## config.mk

```make
export PLATFORM = ihp-sg13g2
export DESIGN_NAME = seg_scan_ctrl_flat
export DESIGN_NICKNAME = d
export VERILOG_FILES = /design/src/rtl/seg_scan_ctrl_if.sv /design/src/rtl/seg_scan_ctrl.sv /design/src/flat_wrapper.sv
export SDC_FILE = /design/constraint.sdc
export NUM_CORES = 1
export LEC_CHECK = 0
export BUFFER_PORTS_ARGS = -buffer_cell sg13g2_buf_2
export CORE_MARGIN = 20
export CORE_UTILIZATION = 54
export CTS_BUF_LIST = sg13g2_buf_4 sg13g2_buf_8
export DETAILED_ROUTE_END_ITERATION = 16
export PLACE_DENSITY = 0.8
export SETUP_SLACK_MARGIN = 0.02
export SLEW_MARGIN = 0
export SYNTH_ARGS = -nofsm -noshare
export SYNTH_HDL_FRONTEND = slang
export SYNTH_SLANG_ARGS = --single-unit
```

## constraint.sdc

```tcl
create_clock -name clk -period 1.3 [get_ports clk]
set_input_delay 0.13 -clock clk [delete_from_list [all_inputs] [get_ports clk]]
set_output_delay 0.13 -clock clk [all_outputs]
set_load 0.02 [all_outputs]
```

## src/rtl/seg_scan_ctrl_if.sv

```systemverilog
// Display-content bus of the multiplexed seven-segment scanner: new contents in,
// per-digit drive and status pulses out.
interface seg_scan_ctrl_if;
    logic        load;
    logic [31:0] value;
    logic [7:0]  dp_mask;
    logic        blank_lz;
    logic [7:0]  dig;
    logic [3:0]  num;
    logic        dp_n;
    logic        upd_ack;
    logic        frame_tick;

    modport master (
        output load, value, dp_mask, blank_lz,
        input  dig, num, dp_n, upd_ack, frame_tick
    );

    modport slave (
        input  load, value, dp_mask, blank_lz,
        output dig, num, dp_n, upd_ack, frame_tick
    );
endinterface

```

## src/rtl/seg_scan_ctrl.sv

```systemverilog
// Eight-digit multiplexed display scanner with double-buffered contents that
// switch only on frame boundaries, dead-time blanking and leading-zero blanking.
module seg_scan_ctrl #(
    parameter int CLK_DIV = 100000,
    parameter int DEAD    = 1000
) (
    input logic            clk,
    input logic            rst,
    seg_scan_ctrl_if.slave bus
);
    localparam int PW = (CLK_DIV > 1) ? $clog2(CLK_DIV) : 1;
    localparam logic [PW-1:0] LAST   = PW'(CLK_DIV - 1);
    localparam logic [PW-1:0] DEAD_V = PW'(DEAD);

    logic [PW-1:0] pcnt;
    logic [2:0]    idx;
    logic [31:0]   shd_val, act_val;
    logic [7:0]    shd_dp, act_dp;
    logic          shd_blz, act_blz;
    logic          pending;
    logic [7:0]    dig_p1;
    logic [3:0]    num_p1;
    logic          dp_n_p1, upd_ack_p1, frame_tick_p1;

    logic          dwell_end, frame_end, off;
    logic [7:0]    lz_mask;

    // Bit k set when digit k sits in the run of leading zeros (digit 0 never does).
    function automatic logic [7:0] lz_blank_mask(input logic [31:0] v, input logic en);
        logic [7:0] m;
        logic       nz;
        m  = '0;
        nz = 1'b0;
        for (int k = 7; k >= 1; k--) begin
            nz   = nz | (v[4*k +: 4] != 4'd0);
            m[k] = en & ~nz;
        end
        return m;
    endfunction

    always_comb begin
        dwell_end = (pcnt == LAST);
        frame_end = dwell_end && (idx == 3'd7);
        lz_mask   = lz_blank_mask(act_val, act_blz);
        off       = (pcnt < DEAD_V) || lz_mask[idx];
    end

    always_ff @(posedge clk) begin
        if (!rst) begin
            pcnt          <= '0;
            idx           <= '0;
            shd_val       <= '0;
            shd_dp        <= '0;
            shd_blz       <= 1'b0;
            act_val       <= '0;
            act_dp        <= '0;
            act_blz       <= 1'b0;
            pending       <= 1'b0;
            dig_p1        <= 8'hFF;
            num_p1        <= '0;
            dp_n_p1       <= 1'b1;
            upd_ack_p1    <= 1'b0;
            frame_tick_p1 <= 1'b0;
        end else begin
            pcnt <= dwell_end ? '0 : pcnt + PW'(1);
            if (dwell_end)
                idx <= idx + 3'd1;

            if (bus.load) begin
                shd_val <= bus.value;
                shd_dp  <= bus.dp_mask;
                shd_blz <= bus.blank_lz;
            end

            // A load landing on the frame boundary bypasses the shadow set.
            upd_ack_p1 <= 1'b0;
            if (frame_end) begin
                if (bus.load) begin
                    act_val    <= bus.value;
                    act_dp     <= bus.dp_mask;
                    act_blz    <= bus.blank_lz;
                    upd_ack_p1 <= 1'b1;
                end else if (pending) begin
                    act_val    <= shd_val;
                    act_dp     <= shd_dp;
                    act_blz    <= shd_blz;
                    upd_ack_p1 <= 1'b1;
                end
                pending <= 1'b0;
            end else if (bus.load) begin
                pending <= 1'b1;
            end

            // output register stage p1
            frame_tick_p1 <= frame_end;
            dig_p1        <= off ? 8'hFF : ~(8'b1 << idx);
            num_p1        <= act_val[{idx, 2'b00} +: 4];
            dp_n_p1       <= off | ~act_dp[idx];
        end
    end

    assign bus.dig        = dig_p1;
    assign bus.num        = num_p1;
    assign bus.dp_n       = dp_n_p1;
    assign bus.upd_ack    = upd_ack_p1;
    assign bus.frame_tick = frame_tick_p1;
endmodule

```

## src/flat_wrapper.sv

```systemverilog
// flat-port wrapper written by rule: the top's interface ports become plain ports
module seg_scan_ctrl_flat 
#(
    parameter int CLK_DIV = 100000,
    parameter int DEAD    = 1000
)
  (clk, rst, bus_load, bus_value, bus_dp_mask, bus_blank_lz, bus_dig, bus_num, bus_dp_n, bus_upd_ack, bus_frame_tick);
  seg_scan_ctrl_if bus_i ();
  input logic clk;
  input logic rst;
  input wire logic [$bits(bus_i.load)-1:0] bus_load;
  input wire logic [$bits(bus_i.value)-1:0] bus_value;
  input wire logic [$bits(bus_i.dp_mask)-1:0] bus_dp_mask;
  input wire logic [$bits(bus_i.blank_lz)-1:0] bus_blank_lz;
  output wire logic [$bits(bus_i.dig)-1:0] bus_dig;
  output wire logic [$bits(bus_i.num)-1:0] bus_num;
  output wire logic [$bits(bus_i.dp_n)-1:0] bus_dp_n;
  output wire logic [$bits(bus_i.upd_ack)-1:0] bus_upd_ack;
  output wire logic [$bits(bus_i.frame_tick)-1:0] bus_frame_tick;
  assign bus_i.load = bus_load;
  assign bus_i.value = bus_value;
  assign bus_i.dp_mask = bus_dp_mask;
  assign bus_i.blank_lz = bus_blank_lz;
  assign bus_dig = bus_i.dig;
  assign bus_num = bus_i.num;
  assign bus_dp_n = bus_i.dp_n;
  assign bus_upd_ack = bus_i.upd_ack;
  assign bus_frame_tick = bus_i.frame_tick;
  seg_scan_ctrl #(.CLK_DIV(CLK_DIV), .DEAD(DEAD)) u_core (.clk(clk), .rst(rst), .bus(bus_i));
endmodule
```

# == Yosys cells after proc, flatten, opt, wreduce, memory -nomap -nowiden ==
# Index checks and enable logic that the tools add are counted.
# word_totals
ff_bits,118
in_bits,44
# classes
addsub,2
order_cmp,2
eq_ne,2
shift,2
n_mux,12
bitwise_logic,24
n_reduce_logical,15
# op_table
operator,n
$mux W32,2
$shiftx A32 B6 Y4,1
$reduce_bool A4 Y1,7
$add A17 B1 Y17 const B,1
$eq A17 B17 Y1 const B,1
$lt A17 B10 Y1 const B,1
$mux W8,2
$not A1 Y1,9
$not A8 Y8,1
$shl A1 B3 Y8 const A,1
$and A1 B1 Y1,7
$or A1 B1 Y1,7
$bmux W1 S3,2
$mux W1,6
$reduce_or A2 Y1,3
$lt A3 B4 Y1 const B,1
$reduce_and A2 Y1,2
$add A3 B1 Y3 const B,1
$eq A3 B3 Y1 const B,1
$reduce_bool A2 Y1,1
$logic_and A1 B1 Y1,1
$logic_or A1 B1 Y1,1

# == Longest topological paths before layout ==
# Gate-level depths: netlist of run 1.
# depth
word_depth,13
mapped_depth,9

# == Least setup slack after synthesis of run 1 ==
# No wires, ideal clock.
# synth_path
path_kind,register -> register
startpoint,register u_core.pcnt[0]
endpoint,register u_core.idx[2]
setup_time_ns,0.122
arrival_ns,1.096
required_time_ns,1.178
slack_ns,0.082
path_stages_with_launch,9
path_buffers,3
cell_sequence,dfrbpq_1 > buf_8 > and4_1 > buf_8 > nand3_1 > or4_1 > buf_4 > nor2b_2 > mux2_1
# synth_via
elab_chain_len,1
# synth_rtl
item,line_no,text
from (decl),seg_scan_ctrl.sv:15,logic [PW-1:0] pcnt;
from (signal assigned),seg_scan_ctrl.sv:65,pcnt <= dwell_end ? '0 : pcnt + PW'(1);
$eq A17 B17 Y1,seg_scan_ctrl.sv:42,dwell_end = (pcnt == LAST);
to (signal assigned),seg_scan_ctrl.sv:67,idx <= idx + 3'd1;
to (decl),seg_scan_ctrl.sv:16,logic [2:0] idx;
# Every way passes these cells.
# A chain may end at the register's enable or synchronous reset.

# == Final worst setup path of run 1 ==
# layout_path
startpoint,register u_core.pcnt[0]
endpoint,register u_core.idx[1]
# The elaborated chain is that of the path after synthesis.

==> load_flow_metrics.sql, run 1 <==
INSERT INTO impl_metrics (metric_group, metric, value, unit) VALUES
('run_status', 'run_status', 'finished, violations left', ''),
('run_status', 'failing_checks', 'max-fanout violations', ''),
('floorplanning', 'die_w', '176', 'µm'),
('synth', 'synth_area', '0.0100', 'mm²'),
('floorplanning', 'ioPinCount', '59', ''),
('floorplanning', 'core_area', '0.0180', 'mm²'),
('global_route', 'overflow', '0', ''),
('detailed_routing', 'drcViolationCount', '0', ''),
('critical_path', 'critical_path.max_stage_delay', '0.25', 'ns'),
('critical_path', 'cpLargestDelayFamily', 'simple AND/OR/NAND/NOR gates', ''),
('synth', 'gate_count_after_technology_mapping', '553', ''),
('timing', 'worst-slew-pin-transition', '0.257', 'ns'),
('cts', 'h-tree-depth', '5', ''),
('cells_and_area', 'layout.cells.most_common_list', 'sg13g2_tiehi (118), sg13g2_dfrbpq_1 (116), sg13g2_nand2_1 (105)', ''),
('global_route', 'first_global_vias', '4802', ''),
('floorplanning', 'floorplan.die.height', '176', 'µm'),
('critical_path', 'cp.arrival', '1.54', 'ns'),
('timing', 'timing.final.hold_violations', '0', ''),
('placement', 'place_inst', '756', ''),
('critical_path', 'critical_path_slowest_stage_cell', 'sg13g2_or4_1', ''),
('floorplanning', 'tapCellCount', '0', ''),
('power', 'p_clk_share', '35.6', '%'),
('power', 'total_power', '8.25', 'mW'),
('power', 'switching_share', '15.5', '%'),
('cts', 'cts-buffers-inserted', '49', ''),
('cts', 'clkLatencyLatePin', '0.42', 'ns'),
('placement', 'gp_congestion', '0.506', ''),
('floorplanning', 'floorplan.die_area', '0.0310', 'mm²'),
('cells_and_area', 'nets', '899', ''),
('detailed_routing', 'antenna_left', '0', ''),
('global_route', 'grt_util_all_layers', '8.14', '%'),
('synth', 'postSynthAreaPerCell', '18.1', 'µm²'),
('critical_path', 'crit_chain', 'and4_1 > buf_1 > nand3_1 > or4_1 > buf_4 > or3_1 > a21oi_1', ''),
('detailed_routing', 'detail_route.iter0.violations', '208', ''),
('critical_path', 'timing_worst_setup_path_type', 'flop to flop', ''),
('timing', 'period_minus_slack', '1.24', 'ns'),
('global_route', 'pin_count_of_the_biggest_net_entering_global_routing', '17', ''),
('timing', 'drv_fanout', '1', ''),
('cts', 'cts_root_buf', 'sg13g2_buf_4', ''),
('synth', 'yosys-top-cells-area', 'sg13g2_dfrbpq_1 (58%), sg13g2_nand2b_1 (8.0%), sg13g2_nand2_1 (7.6%)', ''),
('detailed_routing', 'detailroute.via_count', '4586', ''),
('synth', 'synthDistinctLibCells', '32', ''),
('critical_path', 'critPathLaunchType', 'flop', ''),
('cts', 'clk_path_buf_depth', '3', ''),
('critical_path', 'crit_required', '1.60', 'ns'),
('timing', 'max-slew-margin-rel', '89.7', '%'),
('job', 'drv_cap', '0', ''),
('power', 'power.density_cell_area', '622', 'mW/mm²'),
('power', 'power.sequential.fraction', '60.2', '%'),
('power', 'total_leakage_power', '385', 'nW'),
('placement', 'placement.io_buffers', '58', ''),
('cells_and_area', 'antenna_cell_count', '0', ''),
('cells_and_area', 'post_route_cells_drive_above_1_share', '16.0', '%'),
('power', 'power.ir.vdd_worst', '11.0', 'mV'),
('synth', 'synth_largest_type_area_fraction', '57.8', '%'),
('critical_path', 'worstSetupEndpointType', 'flop', ''),
('placement', 'detailed_place_hpwl', '12.9', 'mm'),
('global_route', 'grt_first_pass_wirelength', '29.3', 'mm'),
('cts', 'cts.reportedPaths.clkPinSlew', '0.04', 'ns'),
('cells_and_area', 'final_common_cell', 'sg13g2_tiehi', ''),
('timing', 'worst_slack', '0.0619', 'ns'),
('synth', 'register_area_share_after_synthesis', '57.8', '%'),
('timing', 'final_min_period_over_clock_period', '95.2', '%'),
('timing', 'slew_viol_final', '0', ''),
('critical_path', 'path_max_fanout', '4', ''),
('detailed_routing', 'drt-vias-per-instance', '5.31', ''),
('cells_and_area', 'final-instance-count-excl-fill', '863', ''),
('critical_path', 'cp.buffers_inverters', '2', ''),
('timing', 'setup-violations-final', '0', ''),
('detailed_routing', 'routed_wl', '18.7', 'mm'),
('synth', 'yosys_register_bits', '118', '');
==> layout make-up <==
type	count	area, µm²	share of cell area (%)
inverters	5	27.2	0.205
multi-input cells	387	3770	28.4
clock buffers	49	856	6.45
repair buffers	176	1920	14.5
tie cells	118	856	6.45
flip-flops and latches	118	5780	43.6
clock inverters	10	54.4	0.410
==> cell usage after synthesis (5+ instances only) <==
master	number
sg13g2_nand3_1	48
sg13g2_nand2_1	105
sg13g2_mux4_1	10
sg13g2_buf_1	25
sg13g2_a21oi_1	51
sg13g2_inv_1	5
sg13g2_buf_4	10
sg13g2_nor4_1	7
sg13g2_dfrbpq_1	118
sg13g2_nand2b_1	88
sg13g2_xnor2_1	7
sg13g2_xor2_1	10
sg13g2_nand4_1	7
sg13g2_nor2_1	23
sg13g2_nor3_1	5
==> flip-flops by register name, indices dropped and copies added (netlist names), 3 cells and up <==
| register | flops |
|---|---|
| u_core.idx | 3 |
| u_core.shd_dp | 8 |
| u_core.bus.dig | 8 |
| u_core.shd_val | 32 |
| u_core.pcnt | 17 |
| u_core.bus.num | 4 |
| u_core.act_dp | 8 |
| u_core.act_val | 32 |
==> path summary, 6_finish.rpt <==
path                   from             end  slack [ns]  depth (start not counted)
min          u_core.act_blz  u_core.act_blz        0.28                          2
max          u_core.pcnt[0]   u_core.idx[1]        0.06                          7
max reg2reg  u_core.pcnt[0]   u_core.idx[1]        0.06                          7
min reg2reg  u_core.act_blz  u_core.act_blz        0.28                          2
==> routing by layer <==
layer	up-vias	wire length [µm]	part of all wire [%]	GRT usage (%)
Metal5	-	25	0.13	0
Metal4	5	736	3.9	0.352
Metal3	116	7510	40	12.0
Metal2	2016	10400	56	21.4
Metal1	2449	-	-	-
==> timing repair <==
item | 4_1_cts | 5_1_grt
hold buffers | 43 | 0
setup buffers | 1 | 4
resized for setup | 1 | 19
pin swaps | 1 | 6
gates cloned | 0 | 0
endpoints found under the hold margin | 72 | 0
endpoints found under the setup margin | 41 | 42
==> cell families (layout without fill, tap and decap cells) <==
group,after synthesis,after routing,synth area share (%)
buffers and inverters,47,240,4.61
xor gates and xnor gates,17,17,2.47
AOI/OAI and AO/OA,56,56,5.13
and+or+nand+nor,303,303,26.0
DFF,118,118,57.8
muxes,11,11,3.99
other,1,118,0.0725
==> worst min-delay path, stage by stage, from the launching register on <==
cell and delay (ns):
sg13g2_dfrbpq_1 0.18, sg13g2_nand3_1 0.04, sg13g2_nand2_1 0.04
==> stage by stage <==
stage	TNS (ns)	cell area [µm²]	util [%]
floorplan	0	10900	-
global placement	0	11500	64.1
detailed placement	-0.0212	11500	64.1
CTS	0	13200	73.2
global route	-0.118	13300	73.8
finish	0	13300	73.8
==> power by group through the flow <==
| stage | clock, mW | combinational, mW | sequential, mW |
|---|---|---|---|
| 2_1_floorplan | 0 | 0.156 | 5.01 |
| 3_3_place_gp | 0 | 0.244 | 5.01 |
| 3_5_place_dp | 0 | 0.252 | 5.02 |
| 4_1_cts | 2.96 | 0.331 | 4.96 |
| 5_1_grt | 3.17 | 0.383 | 4.97 |
| 6_report | 2.93 | 0.347 | 4.97 |
Note: power is estimated with default switching activity, not from simulation.
==> run 2: changes to the inputs <==
--- a/config.mk
+++ b/config.mk
@@ -5,12 +5,12 @@
 export SDC_FILE = /design/constraint.sdc
 export NUM_CORES = 1
 export LEC_CHECK = 0
-export BUFFER_PORTS_ARGS = -buffer_cell sg13g2_buf_2
 export CORE_MARGIN = 20
-export CORE_UTILIZATION = 54
+export CORE_UTILIZATION = 55
 export CTS_BUF_LIST = sg13g2_buf_4 sg13g2_buf_8
 export DETAILED_ROUTE_END_ITERATION = 16
-export PLACE_DENSITY = 0.8
+export DONT_BUFFER_PORTS = 1
+export PLACE_DENSITY = 0.77
 export SETUP_SLACK_MARGIN = 0.02
 export SLEW_MARGIN = 0
 export SYNTH_ARGS = -nofsm -noshare
==> run 2 against run 1 <==
The flow finishes with violations (negative hold slack, max-fanout violations). Sequential share of layout area shrank 1.8 points. Clock skew grew 0.013 ns. Largest power group unchanged. Cell area grew 4.4%. Sequential cell count is the same. Combinational power grew 18%. Fmax shrank 1.3%. Total power grew 1.6%. Highest routed layer is now Metal4. Core utilization grew 6.3 points. Global-route usage grew 0.94 points. Worst hold slack lost 0.47 ns.
==> load_flow_metrics.sql, run 2 (synthesized netlist as in run 1, its figures left out) <==
INSERT INTO impl_metrics (metric_group, metric, value, unit) VALUES
('power', 'internal-power', '7.06', 'mW'),
('power', 'power.density_cell_area', '605', 'mW/mm²'),
('global_route', 'pin_count_of_the_biggest_net_entering_global_routing', '84', ''),
('cts', 'tritoncts_clock_tree', 'built', ''),
('detailed_routing', 'drt_pass1_iterations', '4', ''),
('timing', 'finalClockSkew', '0.0215', 'ns'),
('cells_and_area', 'finalCoreUtilization', '80.2', '%'),
('cts', 'cts.reportedPaths.clkPinSlew', '0.04', 'ns'),
('run_status', 'failing_checks', 'negative hold slack, max-fanout violations', ''),
('timing', 'drv_fanout', '1', ''),
('global_route', 'grt_antenna_before_repair', '0', ''),
('timing', 'rsz0062_at_grt', 'true', ''),
('critical_path', 'ff2ff_path_depth', '7', ''),
('timing', 'max-slew-margin-rel', '90.0', '%'),
('critical_path', 'timing_worst_setup_path_type', 'flop to flop', ''),
('power', 'combinationalPowerShare', '4.9', '%'),
('critical_path', 'r2r_start', 'u_core.pcnt[12]', ''),
('timing', 'max_clock_freq', '0.797', 'GHz'),
('cts', 'clkLatencyLatePin', '0.43', 'ns'),
('global_route', 'overflow', '0', ''),
('cells_and_area', 'final-instance-count-excl-fill', '865', ''),
('critical_path', 'critical_path_slowest_stage_cell', 'sg13g2_or4_1', ''),
('critical_path', 'cp.arrival', '1.56', 'ns'),
('cts', 'cts-buffers-inserted', '49', ''),
('detailed_routing', 'drt-vias-per-instance', '5.58', ''),
('detailed_routing', 'detail_route.iter0.violations', '275', ''),
('cts', 'h-tree-depth', '5', ''),
('timing', 'final_min_period_over_clock_period', '96.5', '%'),
('floorplanning', 'tapCellCount', '0', ''),
('placement', 'pre_cts_ws', '-0.0263', 'ns'),
('floorplanning', 'num_rows', '34', ''),
('detailed_routing', 'antenna_left', '0', ''),
('cts', 'cts_hold_repair.buffers', '121', ''),
('cells_and_area', 'nets', '901', ''),
('critical_path', 'path_max_fanout', '7', ''),
('critical_path', 'critPathLaunchType', 'flop', ''),
('power', 'power.ir.vdd_worst', '7.96', 'mV'),
('detailed_routing', 'detailroute.via_count', '4829', ''),
('timing', 'period_minus_slack', '1.25', 'ns'),
('cells_and_area', 'layout.cells.most_common_list', 'sg13g2_dlygate4sd3_1 (121), sg13g2_tiehi (118), sg13g2_dfrbpq_1 (116)', ''),
('power', 'p_switching', '1.32', 'mW'),
('critical_path', 'worstSetupEndpointType', 'flop', ''),
('cells_and_area', 'final_design_area_no_fill', '0.0138', 'mm²'),
('cts', 'clk_path_buf_depth', '3', ''),
('detailed_routing', 'routed_wl', '20.8', 'mm'),
('min_path', 'hold_end', 'u_core.act_dp[2]', ''),
('global_route', 'first_global_vias', '4890', ''),
('cells_and_area', 'reg_top3', 'u_core.act_val x32, u_core.shd_val x32, u_core.pcnt x17', ''),
('floorplanning', 'core_area', '0.0173', 'mm²'),
('power', 'switching_share', '15.8', '%'),
('job', 'drv_cap', '0', ''),
('floorplanning', 'initial_core_util', '57.9', '%'),
('critical_path', 'timing.reg2reg.setup_slack', '0.05', 'ns'),
('floorplanning', 'die_w', '175', 'µm'),
('min_path', 'worst_hold_path.num_cells', '2', ''),
('placement', 'place_area', '0.0108', 'mm²'),
('critical_path', 'crit_chain', 'nor4_2 > nand4_1 > or4_1 > buf_4 > buf_2 > nand2b_1 > nand2_1', ''),
('cells_and_area', 'final_common_cell', 'sg13g2_dlygate4sd3_1', ''),
('critical_path', 'critical_path.reg2reg.endpoint', 'u_core.act_val[27]', ''),
('floorplanning', 'floorplan.die.height', '175', 'µm'),
('timing', 'worst_slack', '0.0460', 'ns'),
('floorplanning', 'floorplan.die_area', '0.0306', 'mm²'),
('cells_and_area', 'fillerInstances', '615', ''),
('critical_path', 'crit_required', '1.60', 'ns'),
('global_route', 'grt_util_all_layers', '9.08', '%'),
('timing', 'finalSetupTns', '0', 'ns'),
('floorplanning', 'ioPinCount', '59', ''),
('global_route', 'grt_first_pass_wirelength', '32.3', 'mm'),
('timing', 'setup-violations-final', '0', ''),
('critical_path', 'cp.buffers_inverters', '2', ''),
('placement', 'detailed_place_hpwl', '12.4', 'mm'),
('cells_and_area', 'antenna_cell_count', '0', ''),
('critical_path', 'cpLargestDelayFamily', 'simple AND/OR/NAND/NOR gates', ''),
('placement', 'placement.io_buffers', '0', ''),
('cells_and_area', 'post_route_cells_drive_above_1_share', '8.67', '%'),
('run_status', 'run_status', 'finished, violations left', ''),
('timing', 'timing.final.hold_violations', '61', ''),
('placement', 'gp_congestion', '0.510', ''),
('cts', 'cts_root_buf', 'sg13g2_buf_4', ''),
('placement', 'place_inst', '675', ''),
('timing', 'hold_slack', '-0.182', 'ns'),
('timing', 'worst-slew-pin-transition', '0.251', 'ns'),
('detailed_routing', 'drcViolationCount', '0', ''),
('power', 'power.sequential.fraction', '59.3', '%'),
('critical_path', 'critical_path.max_stage_delay', '0.24', 'ns'),
('cts', 'sinks_on_clock_net', '118', ''),
('cells_and_area', 'syn2layout_area_growth', '38.4', '%'),
('min_path', 'holdCritPathClass', 'primary input to flop', ''),
('min_path', 'worstHoldStart', 'rst', ''),
('power', 'total_power', '8.38', 'mW'),
('power', 'total_leakage_power', '333', 'nW'),
('power', 'p_clk_share', '35.8', '%'),
('timing', 'slew_viol_final', '0', ''),
('detailed_routing', 'avgRoutedWirePerCell', '24.0', 'µm');
run 2: worst max-delay path by stage:
stage | from | endpoint | cells after the start
2_1_floorplan | u_core.pcnt[0] | u_core.idx[2] | 8
3_3_place_gp | u_core.pcnt[12] | u_core.act_dp[1] | 7
3_5_place_dp | u_core.pcnt[12] | u_core.act_dp[5] | 7
4_1_cts | u_core.pcnt[12] | u_core.act_dp[5] | 7
5_1_grt | u_core.pcnt[12] | u_core.act_val[2] | 7
6_report | u_core.pcnt[12] | u_core.act_val[27] | 7
run 2: what timing repair did:
action                                 in CTS  in global routing
gates cloned                                0                  0
resized for setup                           2                 13
endpoints found under the hold margin     107                 56
pin swaps                                   1                  5
setup endpoints to repair                  26                 44
setup buffers                               2                  8
run 2: area by class of cell:
class / count / area [µm²] / area share (%)
tie: 118 / 856 / 6.18
sequential: 118 / 5780 / 41.8
clock buffer: 49 / 856 / 6.18
timing repair buffer: 178 / 2480 / 17.9
multi-input combinational: 387 / 3780 / 27.3
clock inverter: 10 / 54.4 / 0.393
inverter: 5 / 29.0 / 0.210
run 2: power groups by stage:
stage          clock, mW  combinational (mW)  sequential (mW)
6_report            3.00               0.411             4.97
5_1_grt             3.20               0.443             4.97
4_1_cts             2.98               0.380             4.96
3_5_place_dp           0               0.166             5.02
3_3_place_gp           0               0.159             5.01
2_1_floorplan          0               0.156             5.01
run 2: layer usage:
layer   up-vias  wire, µm  track usage (%)  share of wire, %
Metal1     2444         -                -                 -
Metal3      154      7980             12.4                38
Metal5        -         0                0                 0
Metal2     2231     11800             25.3                57
Metal4        0       969            0.118               4.7
